==> src/rtl/usb_arb_pkg.sv <==
// Shared definitions for the USB transmit arbiter: FSM encoding and tag byte base.
package usb_arb_pkg;

    typedef enum logic [1:0] {
        IDLE = 2'd0,
        TAG  = 2'd1,
        DATA = 2'd2
    } arb_state_t;

    localparam logic [7:0] TAG_BASE = 8'hF0;

endpackage

==> src/rtl/usb_tx_arbiter_rr_pick.sv <==
// Round-robin picker: one-hot select of the first set request at or after rr_ptr, wrapping.
module rr_pick #(
    parameter int NUM_REQ = 4,
    parameter int IDX_W   = $clog2(NUM_REQ)
) (
    input  logic [NUM_REQ-1:0] req,
    input  logic [IDX_W-1:0]   rr_ptr,
    output logic [NUM_REQ-1:0] pick,
    output logic               any
);

    always_comb begin
        logic [IDX_W:0] j;
        logic           found;
        pick  = '0;
        found = 1'b0;
        j     = '0;
        for (int i = 0; i < NUM_REQ; i++) begin
            j = {1'b0, rr_ptr} + (IDX_W+1)'(i);
            if (j >= (IDX_W+1)'(NUM_REQ)) begin
                j = j - (IDX_W+1)'(NUM_REQ);
            end
            if (!found && req[j[IDX_W-1:0]]) begin
                pick[j[IDX_W-1:0]] = 1'b1;
                found              = 1'b1;
            end
        end
        any = found;
    end

endmodule

==> src/rtl/usb_tx_arbiter.sv <==
// Round-robin byte-stream arbiter feeding the USB serial transmit FIFO.
// Optional tag byte per grant is compiled in with USB_TX_ARBITER_TAG_EN.
module usb_tx_arbiter
    import usb_arb_pkg::*;
#(
    parameter int NUM_REQ   = 4,
    parameter int MAX_BURST = 64
) (
    input  logic                 clk,
    input  logic                 reset,
    input  logic [NUM_REQ-1:0]   req_valid,
    input  logic [8*NUM_REQ-1:0] req_data,
    input  logic [NUM_REQ-1:0]   req_last,
    output logic [NUM_REQ-1:0]   req_ready,
    output logic [7:0]           out_data,
    output logic                 out_strobe,
    input  logic                 out_ready,
    output logic [NUM_REQ-1:0]   grant,
    output logic [1:0]           dbg_state
);

    localparam int IDX_W = $clog2(NUM_REQ);

    arb_state_t         state, state_n;
    logic [IDX_W-1:0]   rr_ptr, rr_ptr_n;
    logic [IDX_W-1:0]   g_idx, g_idx_n;
    logic [NUM_REQ-1:0] grant_n;
    logic [7:0]         count, count_n;
    logic               strobe_n;
    logic [7:0]         data_n;

    logic [NUM_REQ-1:0] pick;
    logic               any;
    logic [IDX_W-1:0]   pick_idx;
    logic [7:0]         cur_data;
    logic               cur_valid;
    logic               cur_last;
    logic               hs;
    logic [8:0]         cnt_inc;

    rr_pick #(
        .NUM_REQ (NUM_REQ),
        .IDX_W   (IDX_W)
    ) u_pick (
        .req    (req_valid),
        .rr_ptr (rr_ptr),
        .pick   (pick),
        .any    (any)
    );

    always_comb begin
        pick_idx = '0;
        cur_data = 8'h00;
        for (int i = 0; i < NUM_REQ; i++) begin
            if (pick[i]) pick_idx = IDX_W'(i);
            if (g_idx == IDX_W'(i)) cur_data = req_data[8*i +: 8];
        end
    end

    assign cur_valid = req_valid[g_idx];
    assign cur_last  = req_last[g_idx];

    // Handshake: a byte moves from requester g when req_valid[g] && req_ready[g] at a
    // rising edge; req_ready is only ever raised for the owner in DATA and follows
    // out_ready combinationally, so the FIFO always has room for the registered write.
    assign req_ready = (state == DATA) ? (grant & {NUM_REQ{out_ready}}) : '0;
    assign hs        = (state == DATA) && cur_valid && out_ready;
    assign cnt_inc   = {1'b0, count} + 9'd1;
    assign dbg_state = state;

    always_comb begin
        state_n  = state;
        rr_ptr_n = rr_ptr;
        g_idx_n  = g_idx;
        grant_n  = grant;
        count_n  = count;
        strobe_n = 1'b0;
        data_n   = out_data;
        case (state)
            IDLE: begin
                if (any) begin
                    grant_n  = pick;
                    g_idx_n  = pick_idx;
                    rr_ptr_n = (pick_idx == IDX_W'(NUM_REQ-1)) ? '0 : pick_idx + 1'b1;
                    count_n  = 8'h00;
`ifdef USB_TX_ARBITER_TAG_EN
                    state_n  = TAG;
`else
                    state_n  = DATA;
`endif
                end
            end
`ifdef USB_TX_ARBITER_TAG_EN
            TAG: begin
                if (out_ready) begin
                    strobe_n = 1'b1;
                    data_n   = TAG_BASE | 8'(g_idx);
                    state_n  = DATA;
                end
            end
`endif
            DATA: begin
                if (hs) begin
                    strobe_n = 1'b1;
                    data_n   = cur_data;
                    count_n  = cnt_inc[7:0];
                    // End of frame and burst cut behave identically: release and re-arbitrate.
                    if (cur_last || cnt_inc == 9'(MAX_BURST)) begin
                        state_n = IDLE;
                        grant_n = '0;
                    end
                end
            end
            default: begin
                state_n = IDLE;
                grant_n = '0;
            end
        endcase
    end

    always_ff @(posedge clk) begin
        if (!reset) begin
            state      <= IDLE;
            rr_ptr     <= '0;
            g_idx      <= '0;
            grant      <= '0;
            count      <= 8'h00;
            out_strobe <= 1'b0;
            out_data   <= 8'h00;
        end else begin
            state      <= state_n;
            rr_ptr     <= rr_ptr_n;
            g_idx      <= g_idx_n;
            grant      <= grant_n;
            count      <= count_n;
            out_strobe <= strobe_n;
            out_data   <= data_n;
        end
    end

endmodule
==> config.mk <==
export PLATFORM = ihp-sg13g2
export DESIGN_NAME = usb_tx_arbiter
export DESIGN_NICKNAME = d
export VERILOG_FILES = /design/src/rtl/usb_arb_pkg.sv /design/src/rtl/usb_tx_arbiter_rr_pick.sv /design/src/rtl/usb_tx_arbiter.sv
export SDC_FILE = /design/constraint.sdc
export NUM_CORES = 1
export LEC_CHECK = 0
export BUFFER_PORTS_ARGS = -buffer_cell sg13g2_buf_2
export CAP_MARGIN = 20
export CORE_ASPECT_RATIO = 1.5
export CORE_MARGIN = 20
export CORE_UTILIZATION = 50
export CTS_CLUSTER_DIAMETER = 50
export DETAILED_ROUTE_END_ITERATION = 8
export PLACE_DENSITY = 0.84
export SLEW_MARGIN = 20
export SYNTH_ARGS = -nofsm -noshare
export SYNTH_HDL_FRONTEND = slang
export SYNTH_SLANG_ARGS = --single-unit
==> constraint.sdc <==
create_clock -name clk -period 2.3 [get_ports clk]
set_input_delay 0 -clock clk [delete_from_list [all_inputs] [get_ports clk]]
set_output_delay 0 -clock clk [all_outputs]
set_load 0.05 [all_outputs]
* After elaboration in Yosys (flattened, before gate mapping) *
Cells that the tools add are included.

storage, ports and cells
  register bits after elaboration = 27
  word-level logic and storage cells = 116
  memories kept = 0
  memory bits (read-only) = 0
  RAM bits = 0
  output and inout bits = 19
  latch bits = 0

operators by class
  bitwise gates (word level) = 4
  $mul = 0
  muxes and demuxes = 53
  $lt $le $gt $ge = 13
  shifts and indexed selects = 0
  div/mod/pow operators = 0
  add/subtract/negate cells = 9
  reductions and logical operators = 21
  equal/unequal tests = 9

operator list
  kind                                                                                  count
  8-bit two-way mux                                                                     6
  4-bit two-way mux                                                                     8
  2-bit two-way mux                                                                     10
  1-bit two-way mux                                                                     16
  8-bit case mux with 2 select lines                                                    1
  2-bit by 3-bit < comparator with 1-bit output (second input constant)                 5
  1-bit binary-select mux with 2-bit select                                             6
  4-bit bitwise OR                                                                      3
  8-bit by 1-bit adder with 9-bit output (second input constant)                        1
  9-bit by 7-bit == test with 1-bit output (second input constant)                      1
  3-bit greater-or-equal comparator (second input constant)                             3
  1-bit logical AND                                                                     9
  1-bit demux with 2-bit select                                                         4
  2-bit == test (second input constant)                                                 4
  2-bit by 1-bit greater-or-equal comparator with 1-bit output (second input constant)  4
  4-bit case mux with 2 select lines                                                    1
  2-bit by 1-bit subtractor with 2-bit output (second input constant)                   4
  2-bit by 2-bit adder with 3-bit output (second input constant)                        2
  2-bit AND reduction                                                                   3
  3-bit AND reduction                                                                   2
  4-bit AND                                                                             1
  2-bit logical NOT                                                                     2
  2-bit != test (second input constant)                                                 2
  2-bit case mux with 2 select lines                                                    1
  8 further kinds                                                                       10

* Depth between registers and ports, before layout *
Gate-level depths: netlist (run 1).

  depth in word-level cells = 19
  gate-level depth with buffers = 7
  depth with buffers taken out = 5

* Modules after synthesis *
From an unflattened synthesis (run 1), not the netlist that was laid out.

second synthesis, totals
  cell total of the unflattened synthesis = 176
  area, all modules = 2877.5 µm²

modules (own cells, without submodules)
  module          seq. area each (µm²)  times used  cells each  area an instance (µm²)
  usb_tx_arbiter  1273.7                1           154         2672.5
  rr_pick         0.0                   1           22          205.0

* Worst setup path before layout (run 1) *
No wires, ideal clock.

  path type = flip-flop to flip-flop
  start point = reg state[1], in the netlist dbg_state[1]
  end point = reg out_data[2]
  clock period less this slack = 1.180 ns
  arrival time = 1.063 ns
  stages on the path, launching flop included = 8
  setup slack = 1.120 ns
  path through = dfrbpq_1 > buf_8 > and2_1 > and2_1 > buf_8 > buf_16 > mux2_1 > and2_1

between the ends
  word-level cells in the longest chain between the ends = 4

RTL lines
  item                                      line                                        RTL
  start: declaration                        usb_tx_arbiter.sv:24                        arb_state_t state, state_n;
  start signal: assignment                  usb_tx_arbiter.sv:131                       state <= state_n;
  2-bit == test (*)                         usb_tx_arbiter.sv:67, usb_tx_arbiter.sv:79
  1-bit logical AND (2 in a row)            usb_tx_arbiter.sv:67                        assign hs = (state == DATA) && cur_valid && out_ready;
  2-bit AND reduction (no source line) (*)  --
  end signal: assignment                    usb_tx_arbiter.sv:137                       out_data <= data_n;
  end: declaration                          usb_tx_arbiter.sv:15                        output logic [7:0] out_data,

Every way passes the cells marked *; elsewhere a longest branch is shown, timed or not.
A chain may end at the register's enable or synchronous reset.

* Worst setup path after layout (run 1) *
  start point = reg g_idx[0]
  end point = reg grant[2]

between the ends
  word-level cells in the longest chain between the ends = 6
  elaborated cells on any way between the ends = 10
  those cells by class = eq/ne (2); mux (4); reduce/logical (4)

RTL lines
  item                                       line                   RTL
  start: declaration                         usb_tx_arbiter.sv:26   logic [IDX_W-1:0] g_idx, g_idx_n;
  start signal: assignment                   usb_tx_arbiter.sv:133  g_idx <= g_idx_n;
  1-bit binary-select mux with 2-bit select  usb_tx_arbiter.sv:60   assign cur_valid = req_valid[g_idx];
  1-bit two-way mux (implied by the code)    usb_tx_arbiter.sv:60
  1-bit logical AND (2 in a row)             usb_tx_arbiter.sv:67
  2-bit != test (no source line)             --
  3-bit AND reduction (no source line) (*)   --
  end signal: assignment                     usb_tx_arbiter.sv:134  grant <= grant_n;
  end: declaration                           usb_tx_arbiter.sv:18   output logic [NUM_REQ-1:0] grant,

Every way passes the cells marked *; elsewhere a longest branch is shown, timed or not. The select of a mux whose other input is x is not followed.

==> parameters.txt, run 1 <==
Parameter                              Value

Route
  Initial DRC count ... 145
  Pre-Repair DR Iteration Count ... 4
  Routed Wire Length ... 6420 µm
  Number of remaining DRC errors ... 0
  Number of nets with antenna violations after routing ... 0
  Number of vias after detailed routing ... 1423
  Highest layer used for signal routing ... Metal4
  Average detailed-routed wire length per instance ... 25.2 µm
  Amount of wire on Metal3 after detailed routing ... 1860 µm
  Routed via count divided by cell count ... 5.58
  Metal2 WL ... 4360 µm
  Metal4 WL post-DR ... 192 µm

Synth
  Flops & latches, synth ... 26
  Cell count after synthesis ... 163
  Area of the mapped netlist ... 0.00297 mm²
  Yosys Warn Count ... 1
  Number of distinct library cells after synthesis ... 32
  Sequential cell area fraction in the yosys report ... 42.9%
  Post-synthesis area per instance ... 18.2 µm²

STA
  Worst-case clock skew ... 0.00575 ns
  Number of max-fanout violations in the final report ... 0
  Relative max-transition margin ... 84.6%
  Final Hold Violating Endpoints ... 0
  Worst hold slack ... 0.00707 ns
  Setup repair after global routing missed its margin ... no
  Final count of pins violating max slew ... 0
  Number of setup violations in the final report ... 0
  Tmin final ... 1.33 ns
  Actual transition at the worst max-transition pin ... 0.385 ns
  Setup Total Neg Slack ... 0 ns
  Peak Freq ... 0.749 GHz
  Final clock period utilization by the worst path ... 58.0%

Job
  Maximum Capacitance Violations ... 0

Global routing
  Total global routing overflow ... 0
  Largest net degree at the start of global routing ... 9
  Wire length of the first global-routing pass ... 9950 µm
  Gr usage total ... 6.69%
  Initial antenna violation count ... 0
  Number of global-route vias before repair ... 1465

Floorplan
  Die area ... 0.0138 mm²
  Y dimension of the die ... 134 µm
  Starting density of the core ... 52.5%
  Die Wd ... 103 µm
  Standard-cell row count ... 24
  Placeable core region ... 0.00566 mm²
  Tap cell count ... 0
  IO Pins ... 62

Place
  Total half-perimeter wirelength after legalization and detailed placement ... 5430 µm
  GP Congestion ... 0.517
  Total of buffers placed on input and output ports ... 60
  Number of cells in the design after placement ... 248

Power
  Internal power ... 0.000822 W
  Maximum vdd ir drop ... 3.46 mV
  Power density over cell area ... 282 mW/mm²
  Portion of total power attributed to combinational logic ... 19.7%
  Psw ... 0.000215 W
  Part of the power in registers ... 63.0%
  Net switching share of the total power ... 20.7%
  Clk pwr share ... 17.3%
  P_leak ... 140 nW

Clock tree
  Number of hold buffers added after cts ... 0
  Sink Count ... 26
  Maximum buffer depth of the clock tree ... 2
  Buffer count from post-CTS setup fixing ... 0
  # resized after CTS ... 0
  Clock root buffer master ... sg13g2_buf_4
  TritonCTS clock tree ... done
  Clk Latency, worst-skew pair ... 0.19 ns
  Cts bufs inserted ... 5
  Register clock-pin slew on the reported worst setup and hold paths ... 0.05 ns
  H-tree levels ... 2

Finish
  Most used cells in the layout excluding fill and tap cells ... sg13g2_buf_2 (60), sg13g2_dfrbpq_1 (26), sg13g2_tiehi (26), sg13g2_nor2_1 (19), sg13g2_and2_1 (18)
  Number of fillers in the final layout ... 302
  Area occupied by registers ... 0.00127 mm²
  Number of cells in the finished layout apart from fillers ... 255
  Synth-to-layout area growth ... 23.7%
  Multi-input gate area in the final layout ... 0.00147 mm²
  Most common cell after layout, fill and taps aside ... sg13g2_buf_2
  Proportion of layout cells with a drive suffix above 1 ... 27.1%
  Total inserted antenna cells ... 0
  Number of nets in the final layout ... 298
  Final Util ... 64.9%

Setup path
  Category of the worst setup path capture point ... flip-flop
  Worst Path Required ... 2.37 ns
  Critical path fanouts, max ... 7
  Reg2Reg Depth ... 6
  Worst endpoint data arrival time ... 1.41 ns
  Worst setup SP type ... flip-flop
  Category of the most critical setup path ... flip-flop to flip-flop

Min path
  Kind of path behind the tightest hold check ... primary input to flip-flop
  Number of stages on the worst hold path ... 2

Status
  Outcome ... finished clean
[registers in the layout (all words and copies together), names as in the netlist]
signal	cells
count	8
out_data	8
g_idx	2
grant	4
dbg_state	1
out_strobe	1
rr_ptr	2
[kinds of logic (layout without fill, tap and decap cells)]
group / count (synthesis) / after routing / share of synthesized area [%]
other cells: 2 / 27 / 0.488
compound gates: 34 / 34 / 11.2
flops: 26 / 26 / 42.9
mux: 19 / 19 / 18.3
simple gates: 65 / 65 / 19.9
buf+inv: 17 / 84 / 7.27
[per-layer routing]
layer / global-route usage, % / up-vias
Metal5: 0 / -
Metal2: 21.7 / 618
Metal1: - / 768
Metal4: 0 / 0
Metal3: 7.25 / 37
[synthesized netlist by cell type (all sizes together)]
| cell | n | area, µm² |
|---|---|---|
| a21o | 2 | 27.2 |
| a21oi | 15 | 136 |
| a221oi | 1 | 14.5 |
| a22oi | 5 | 54.2 |
| and2 | 18 | 163 |
| and3 | 1 | 12.7 |
| and4 | 1 | 14.5 |
| buf | 9 | 171 |
| dfrbpq | 26 | 1270 |
| inv | 8 | 45.4 |
| mux2 | 9 | 163 |
| mux4 | 10 | 381 |
| nand2 | 6 | 43.5 |
| nand2b | 1 | 9.07 |
| nand3 | 4 | 36.3 |
| nand3b | 3 | 38.1 |
| nand4 | 2 | 21.8 |
| nor2 | 19 | 138 |
| nor2b | 3 | 27.2 |
| nor3 | 3 | 27.2 |
| nor4 | 2 | 32.7 |
| o21ai | 11 | 99.8 |
| or3 | 1 | 12.7 |
| or4 | 1 | 14.5 |
| tiehi | 1 | 7.26 |
| tielo | 1 | 7.26 |
[through the flow]
step	setup slack [ns]	power [W]	instance area [µm²]
after CTS	0.972	0.00104	3680
after detailed placement	0.987	0.000866	3590
after global routing	0.850	0.00107	3680
after global placement	1.04	0.000862	3590
final	0.965	0.00104	3680
after floorplan	1.12	0.000820	3150
[worst paths after layout]
path | end | slack [ns] | startpoint
worst max-delay path | grant[2] | 0.97 | g_idx[0]
worst min-delay path | out_data[3] | 0.007 | reset
worst max register to register | grant[2] | 0.97 | g_idx[0]
worst min register to register | grant[3] | 0.32 | grant[3]
[critical path, stage by stage, from the launching register on]
cell             delay, ns
sg13g2_dfrbpq_1       0.25
sg13g2_mux4_1         0.26
sg13g2_a22oi_1        0.22
sg13g2_buf_1          0.21
sg13g2_a21o_2         0.14
sg13g2_a22oi_1        0.07
sg13g2_nor2_1         0.06
[layout make-up]
cell class,instances,area share [%]
Timing Repair Buffer,69,16.6
Tie cell,27,5.33
Multi-Input combinational cell,118,39.9
Clock buffer,5,1.97
Clock inverter,2,0.296
Inverter,8,1.23
Sequential cell,26,34.6
[power groups by stage]
stage / combinational, W / clock, W / sequential, W
2_1_floorplan: 0.000140 / 0 / 0.000680
3_3_place_gp: 0.000200 / 0 / 0.000662
3_5_place_dp: 0.000204 / 0 / 0.000662
4_1_cts: 0.000205 / 0.000184 / 0.000653
5_1_grt: 0.000221 / 0.000197 / 0.000655
6_report: 0.000205 / 0.000179 / 0.000653
No activity file was read; power rests on OpenSTA's default activity.
==> run 2: changes to the inputs <==
--- a/config.mk
+++ b/config.mk
@@ -5,6 +5,7 @@
 export SDC_FILE = /design/constraint.sdc
 export NUM_CORES = 1
 export LEC_CHECK = 0
+export ABC_AREA = 1
 export BUFFER_PORTS_ARGS = -buffer_cell sg13g2_buf_2
 export CAP_MARGIN = 20
 export CORE_ASPECT_RATIO = 1.5
@@ -12,7 +13,7 @@
 export CORE_UTILIZATION = 50
 export CTS_CLUSTER_DIAMETER = 50
 export DETAILED_ROUTE_END_ITERATION = 8
-export PLACE_DENSITY = 0.84
+export PLACE_DENSITY = 0.83
 export SLEW_MARGIN = 20
 export SYNTH_ARGS = -nofsm -noshare
 export SYNTH_HDL_FRONTEND = slang
==> constraint.sdc (replaced) <==
create_clock -name clk -period 1.3 [get_ports clk]
set_input_delay 0 -clock clk [delete_from_list [all_inputs] [get_ports clk]]
set_output_delay 0 -clock clk [all_outputs]
set_load 0.05 [all_outputs]
==> parameters.txt, run 2 <==
Parameter                              Value

Global routing
  Gr usage total ... 7.48%
  GR Layer Usage Metal4 ... 0%
  Number of global-route vias before repair ... 1837
  GR Layer Usage Metal3 ... 8.72%
  Wire length of the first global-routing pass ... 11800 µm
  Total global routing overflow ... 0
  Global routing's busiest layer ... Metal2
  Initial antenna violation count ... 0
  Metal2 Resource Use GR ... 22.8%
  Largest net degree at the start of global routing ... 9

Clock tree
  Maximum buffer depth of the clock tree ... 2
  Number of hold buffers added after cts ... 0
  Register clock-pin slew on the reported worst setup and hold paths ... 0.05 ns
  TritonCTS clock tree ... done
  H-tree levels ... 2
  Cts bufs inserted ... 5
  Sink Count ... 26
  Clock root buffer master ... sg13g2_buf_4
  Clk Latency, worst-skew pair ... 0.19 ns

Synth
  Cell taking the most area after synthesis ... sg13g2_dfrbpq_1
  Main combinational cell family by area after synthesis ... simple AND/OR/NAND/NOR gates
  Ys flop type ... sg13g2_dfrbpq_1
  Post-synthesis area per instance ... 13.4 µm²
  Yosys Warn Count ... 1
  Cell count after synthesis ... 247
  Number of distinct library cells after synthesis ... 29
  Post-synthesis compound-gate area fraction ... 19.8%
  Multiplexer area fraction after synthesis ... 0%
  Most common cell in the synthesized netlist ... sg13g2_nand2_1
  Sequential cell area fraction in the yosys report ... 38.6%
  Fraction of post-synthesis cell area in the top cell type by area ... 38.6%
  Top cells by instance count after synthesis ... sg13g2_nand2_1 (36), sg13g2_nor2_1 (35), sg13g2_a21oi_1 (33), sg13g2_dfrbpq_1 (26), sg13g2_nand2_2 (21)
  Area of the mapped netlist ... 0.00330 mm²
  Leading post-synthesis cells by cell area ... sg13g2_dfrbpq_1 (39%), sg13g2_a21oi_1 (9.1%), sg13g2_nand2_1 (7.9%), sg13g2_nor2_1 (7.7%), sg13g2_nand2_2 (6.9%)
  Flops & latches, synth ... 26
  Simple-gate portion of the synthesized area ... 32.2%
  Fraction of synthesized cell area in xor and xnor cells ... 0.440%

Power
  Power density over cell area ... 807 mW/mm²
  Final Total Pwr ... 0.00350 W
  P_leak ... 135 nW
  Maximum vdd ir drop ... 13.0 mV

Setup path
  Max incr delay on CP ... 0.20 ns
  Cells traversed along the worst timing path ... buf_8 -> inv_16 -> nand2_1 -> nand2_2 -> nand2_2 -> nand2_2 -> nor2_2 -> nand3_1 -> nor2b_1 -> nor2_2 -> nand2_2 -> nand2_2 -> a21oi_1
  Setup slack of the most critical reg-to-reg path ... -0.11 ns
  Reg2Reg Depth ... 13
  Critical register-to-register path startpoint ... rr_ptr[0]
  Category of the worst setup path capture point ... flip-flop
  Worst reg2reg endpoint ... g_idx[0]
  Critical path fanouts, max ... 7
  Worst setup SP type ... flip-flop
  Critical path's most frequent cell ... sg13g2_nand2_2
  Category of the most critical setup path ... flip-flop to flip-flop
  Worst Path Required ... 1.37 ns
  Cell with the biggest individual delay on the critical path ... sg13g2_dfrbpq_2
  Worst endpoint data arrival time ... 1.48 ns

STA
  Final Hold Violating Endpoints ... 0
  Tmin final ... 1.41 ns
  Final worst setup slack ... -0.114 ns
  Number of max-fanout violations in the final report ... 0
  Number of setup violations in the final report ... 11
  Actual transition at the worst max-transition pin ... 0.194 ns
  Relative max-transition margin ... 92.3%
  Setup repair after global routing missed its margin ... yes
  Final count of pins violating max slew ... 0
  Worst-case clock skew ... 0.00383 ns
  Peak Freq ... 0.707 GHz
  Final clock period utilization by the worst path ... 109%

Min path
  Worst hold path startpoint ... reset
  Hold-critical path endpoint ... out_data[3]
  Kind of path behind the tightest hold check ... primary input to flip-flop
  Number of stages on the worst hold path ... 3

Floorplan
  Starting density of the core ... 53.1%
  IO Pins ... 62
  Standard-cell row count ... 25
  Die area ... 0.0148 mm²
  Tap cell count ... 0
  Die Wd ... 106 µm
  Placeable core region ... 0.00621 mm²
  Y dimension of the die ... 139 µm

Finish
  Final Util ... 69.8%
  Number of nets in the final layout ... 407
  Proportion of layout cells with a drive suffix above 1 ... 35.4%
  Most common cell after layout, fill and taps aside ... sg13g2_buf_2
  Number of fillers in the final layout ... 350
  Top flop regs ... count x8, out_data x8, grant x4
  Total inserted antenna cells ... 0
  Synth-to-layout area growth ... 31.5%
  Number of cells in the finished layout apart from fillers ... 364
  Most used cells in the layout excluding fill and tap cells ... sg13g2_buf_2 (64), sg13g2_a21oi_1 (31), sg13g2_nand2_2 (30), sg13g2_nor2_1 (29), sg13g2_nand2_1 (27)

Place
  Total half-perimeter wirelength after legalization and detailed placement ... 6520 µm
  Total of buffers placed on input and output ports ... 60
  Number of cells in the design after placement ... 348
  GP Congestion ... 0.550

Route
  Routed Wire Length ... 8090 µm
  Routed via count divided by cell count ... 5.61
  Average detailed-routed wire length per instance ... 22.2 µm
  Number of nets with antenna violations after routing ... 0
  Number of remaining DRC errors ... 0
  Initial DRC count ... 83
  Number of vias after detailed routing ... 2041
  Pre-Repair DR Iteration Count ... 4

Status
  Violations in the final reports ... negative setup slack
  Outcome ... finished with violations

Job
  Maximum Capacitance Violations ... 0
run 2: changes by cell type after synthesis, moves of 4 or more:
| cell | previous run | this run |
|---|---|---|
| sg13g2_nor2_2 | 0 | 6 |
| sg13g2_mux2_1 | 9 | 0 |
| sg13g2_nor2_1 | 19 | 35 |
| sg13g2_and2_1 | 18 | 3 |
| sg13g2_nand2_1 | 6 | 36 |
| sg13g2_nand2_2 | 0 | 21 |
| sg13g2_a21oi_1 | 15 | 33 |
| sg13g2_inv_1 | 7 | 18 |
| sg13g2_a22oi_1 | 5 | 19 |
| sg13g2_mux4_1 | 10 | 0 |
| sg13g2_buf_8 | 4 | 0 |
run 2: worst max-delay path: cells and delay by family, from the launching register on:
family                 cells  cell delay, ns
DFF                        1            0.20
AOI/OAI and AO/OA          1            0.07
and+or+nand+nor           10            0.91
buffers and inverters      2            0.12
run 2: power breakdown:
group	internal [W]	switching [W]	total [W]
Clock	0.000147	0.000175	0.000322
Combinational	0.000671	0.00115	0.00182
Sequential	0.00128	0.0000757	0.00136
Total	0.00210	0.00140	0.00350
run 2: cell type report:
type                            count  area [µm²]  area share [%]
Sequential cell                    26        1280            29.5
Multi-Input combinational cell    191        1800            41.5
Clock buffer                        5        72.6            1.67
Tie cell                           27         196            4.52
Timing Repair Buffer               92         824            19.0
Inverter                           21         152            3.51
Clock inverter                      2        10.9           0.251
run 2: per-layer routing:
layer / vias to the layer above / part of all wire (%) / wire (µm)
Metal1: 1056 / - / -
Metal2: 891 / 63 / 5060
Metal3: 94 / 32 / 2550
Metal4: 0 / 5.8 / 472
Metal5: - / 0 / 0
run 2: cell families after synthesis:
logic type,count (synthesis)
compound gates,67
xor+xnor,1
buf+inv,28
flops,26
other cells,2
simple gates,123
run 2: what timing repair did:
item,4_1_cts,5_1_grt
resized for setup,1,26
setup buffers,0,9
setup endpoints to repair,2,20
pin swaps,1,15
run 2: stage by stage:
step / hold WS (ns) / worst slack, ns / setup TNS [ns] / instance area, µm²
final: 0.0898 / -0.114 / -0.501 / 4340
after global routing: 0.0982 / -0.208 / -1.75 / 4340
after CTS: 0.0859 / 0.00392 / 0 / 4170
after detailed placement: 0.273 / -0.0000295 / -0.0000295 / 4090
after global placement: 0.265 / 0.0378 / 0 / 4090
after floorplan: 0.0856 / 0.124 / 0 / 3480
run 2: worst max-delay path by stage:
stage / depth (start not counted) / end / start
global placement: 12 / grant[2] / count[0]
finish: 13 / g_idx[0] / rr_ptr[0]
CTS: 12 / grant[2] / count[1]
detailed placement: 12 / grant[2] / count[0]
global route: 13 / g_idx[0] / rr_ptr[0]
floorplan: 14 / grant[0] / rr_ptr[0]
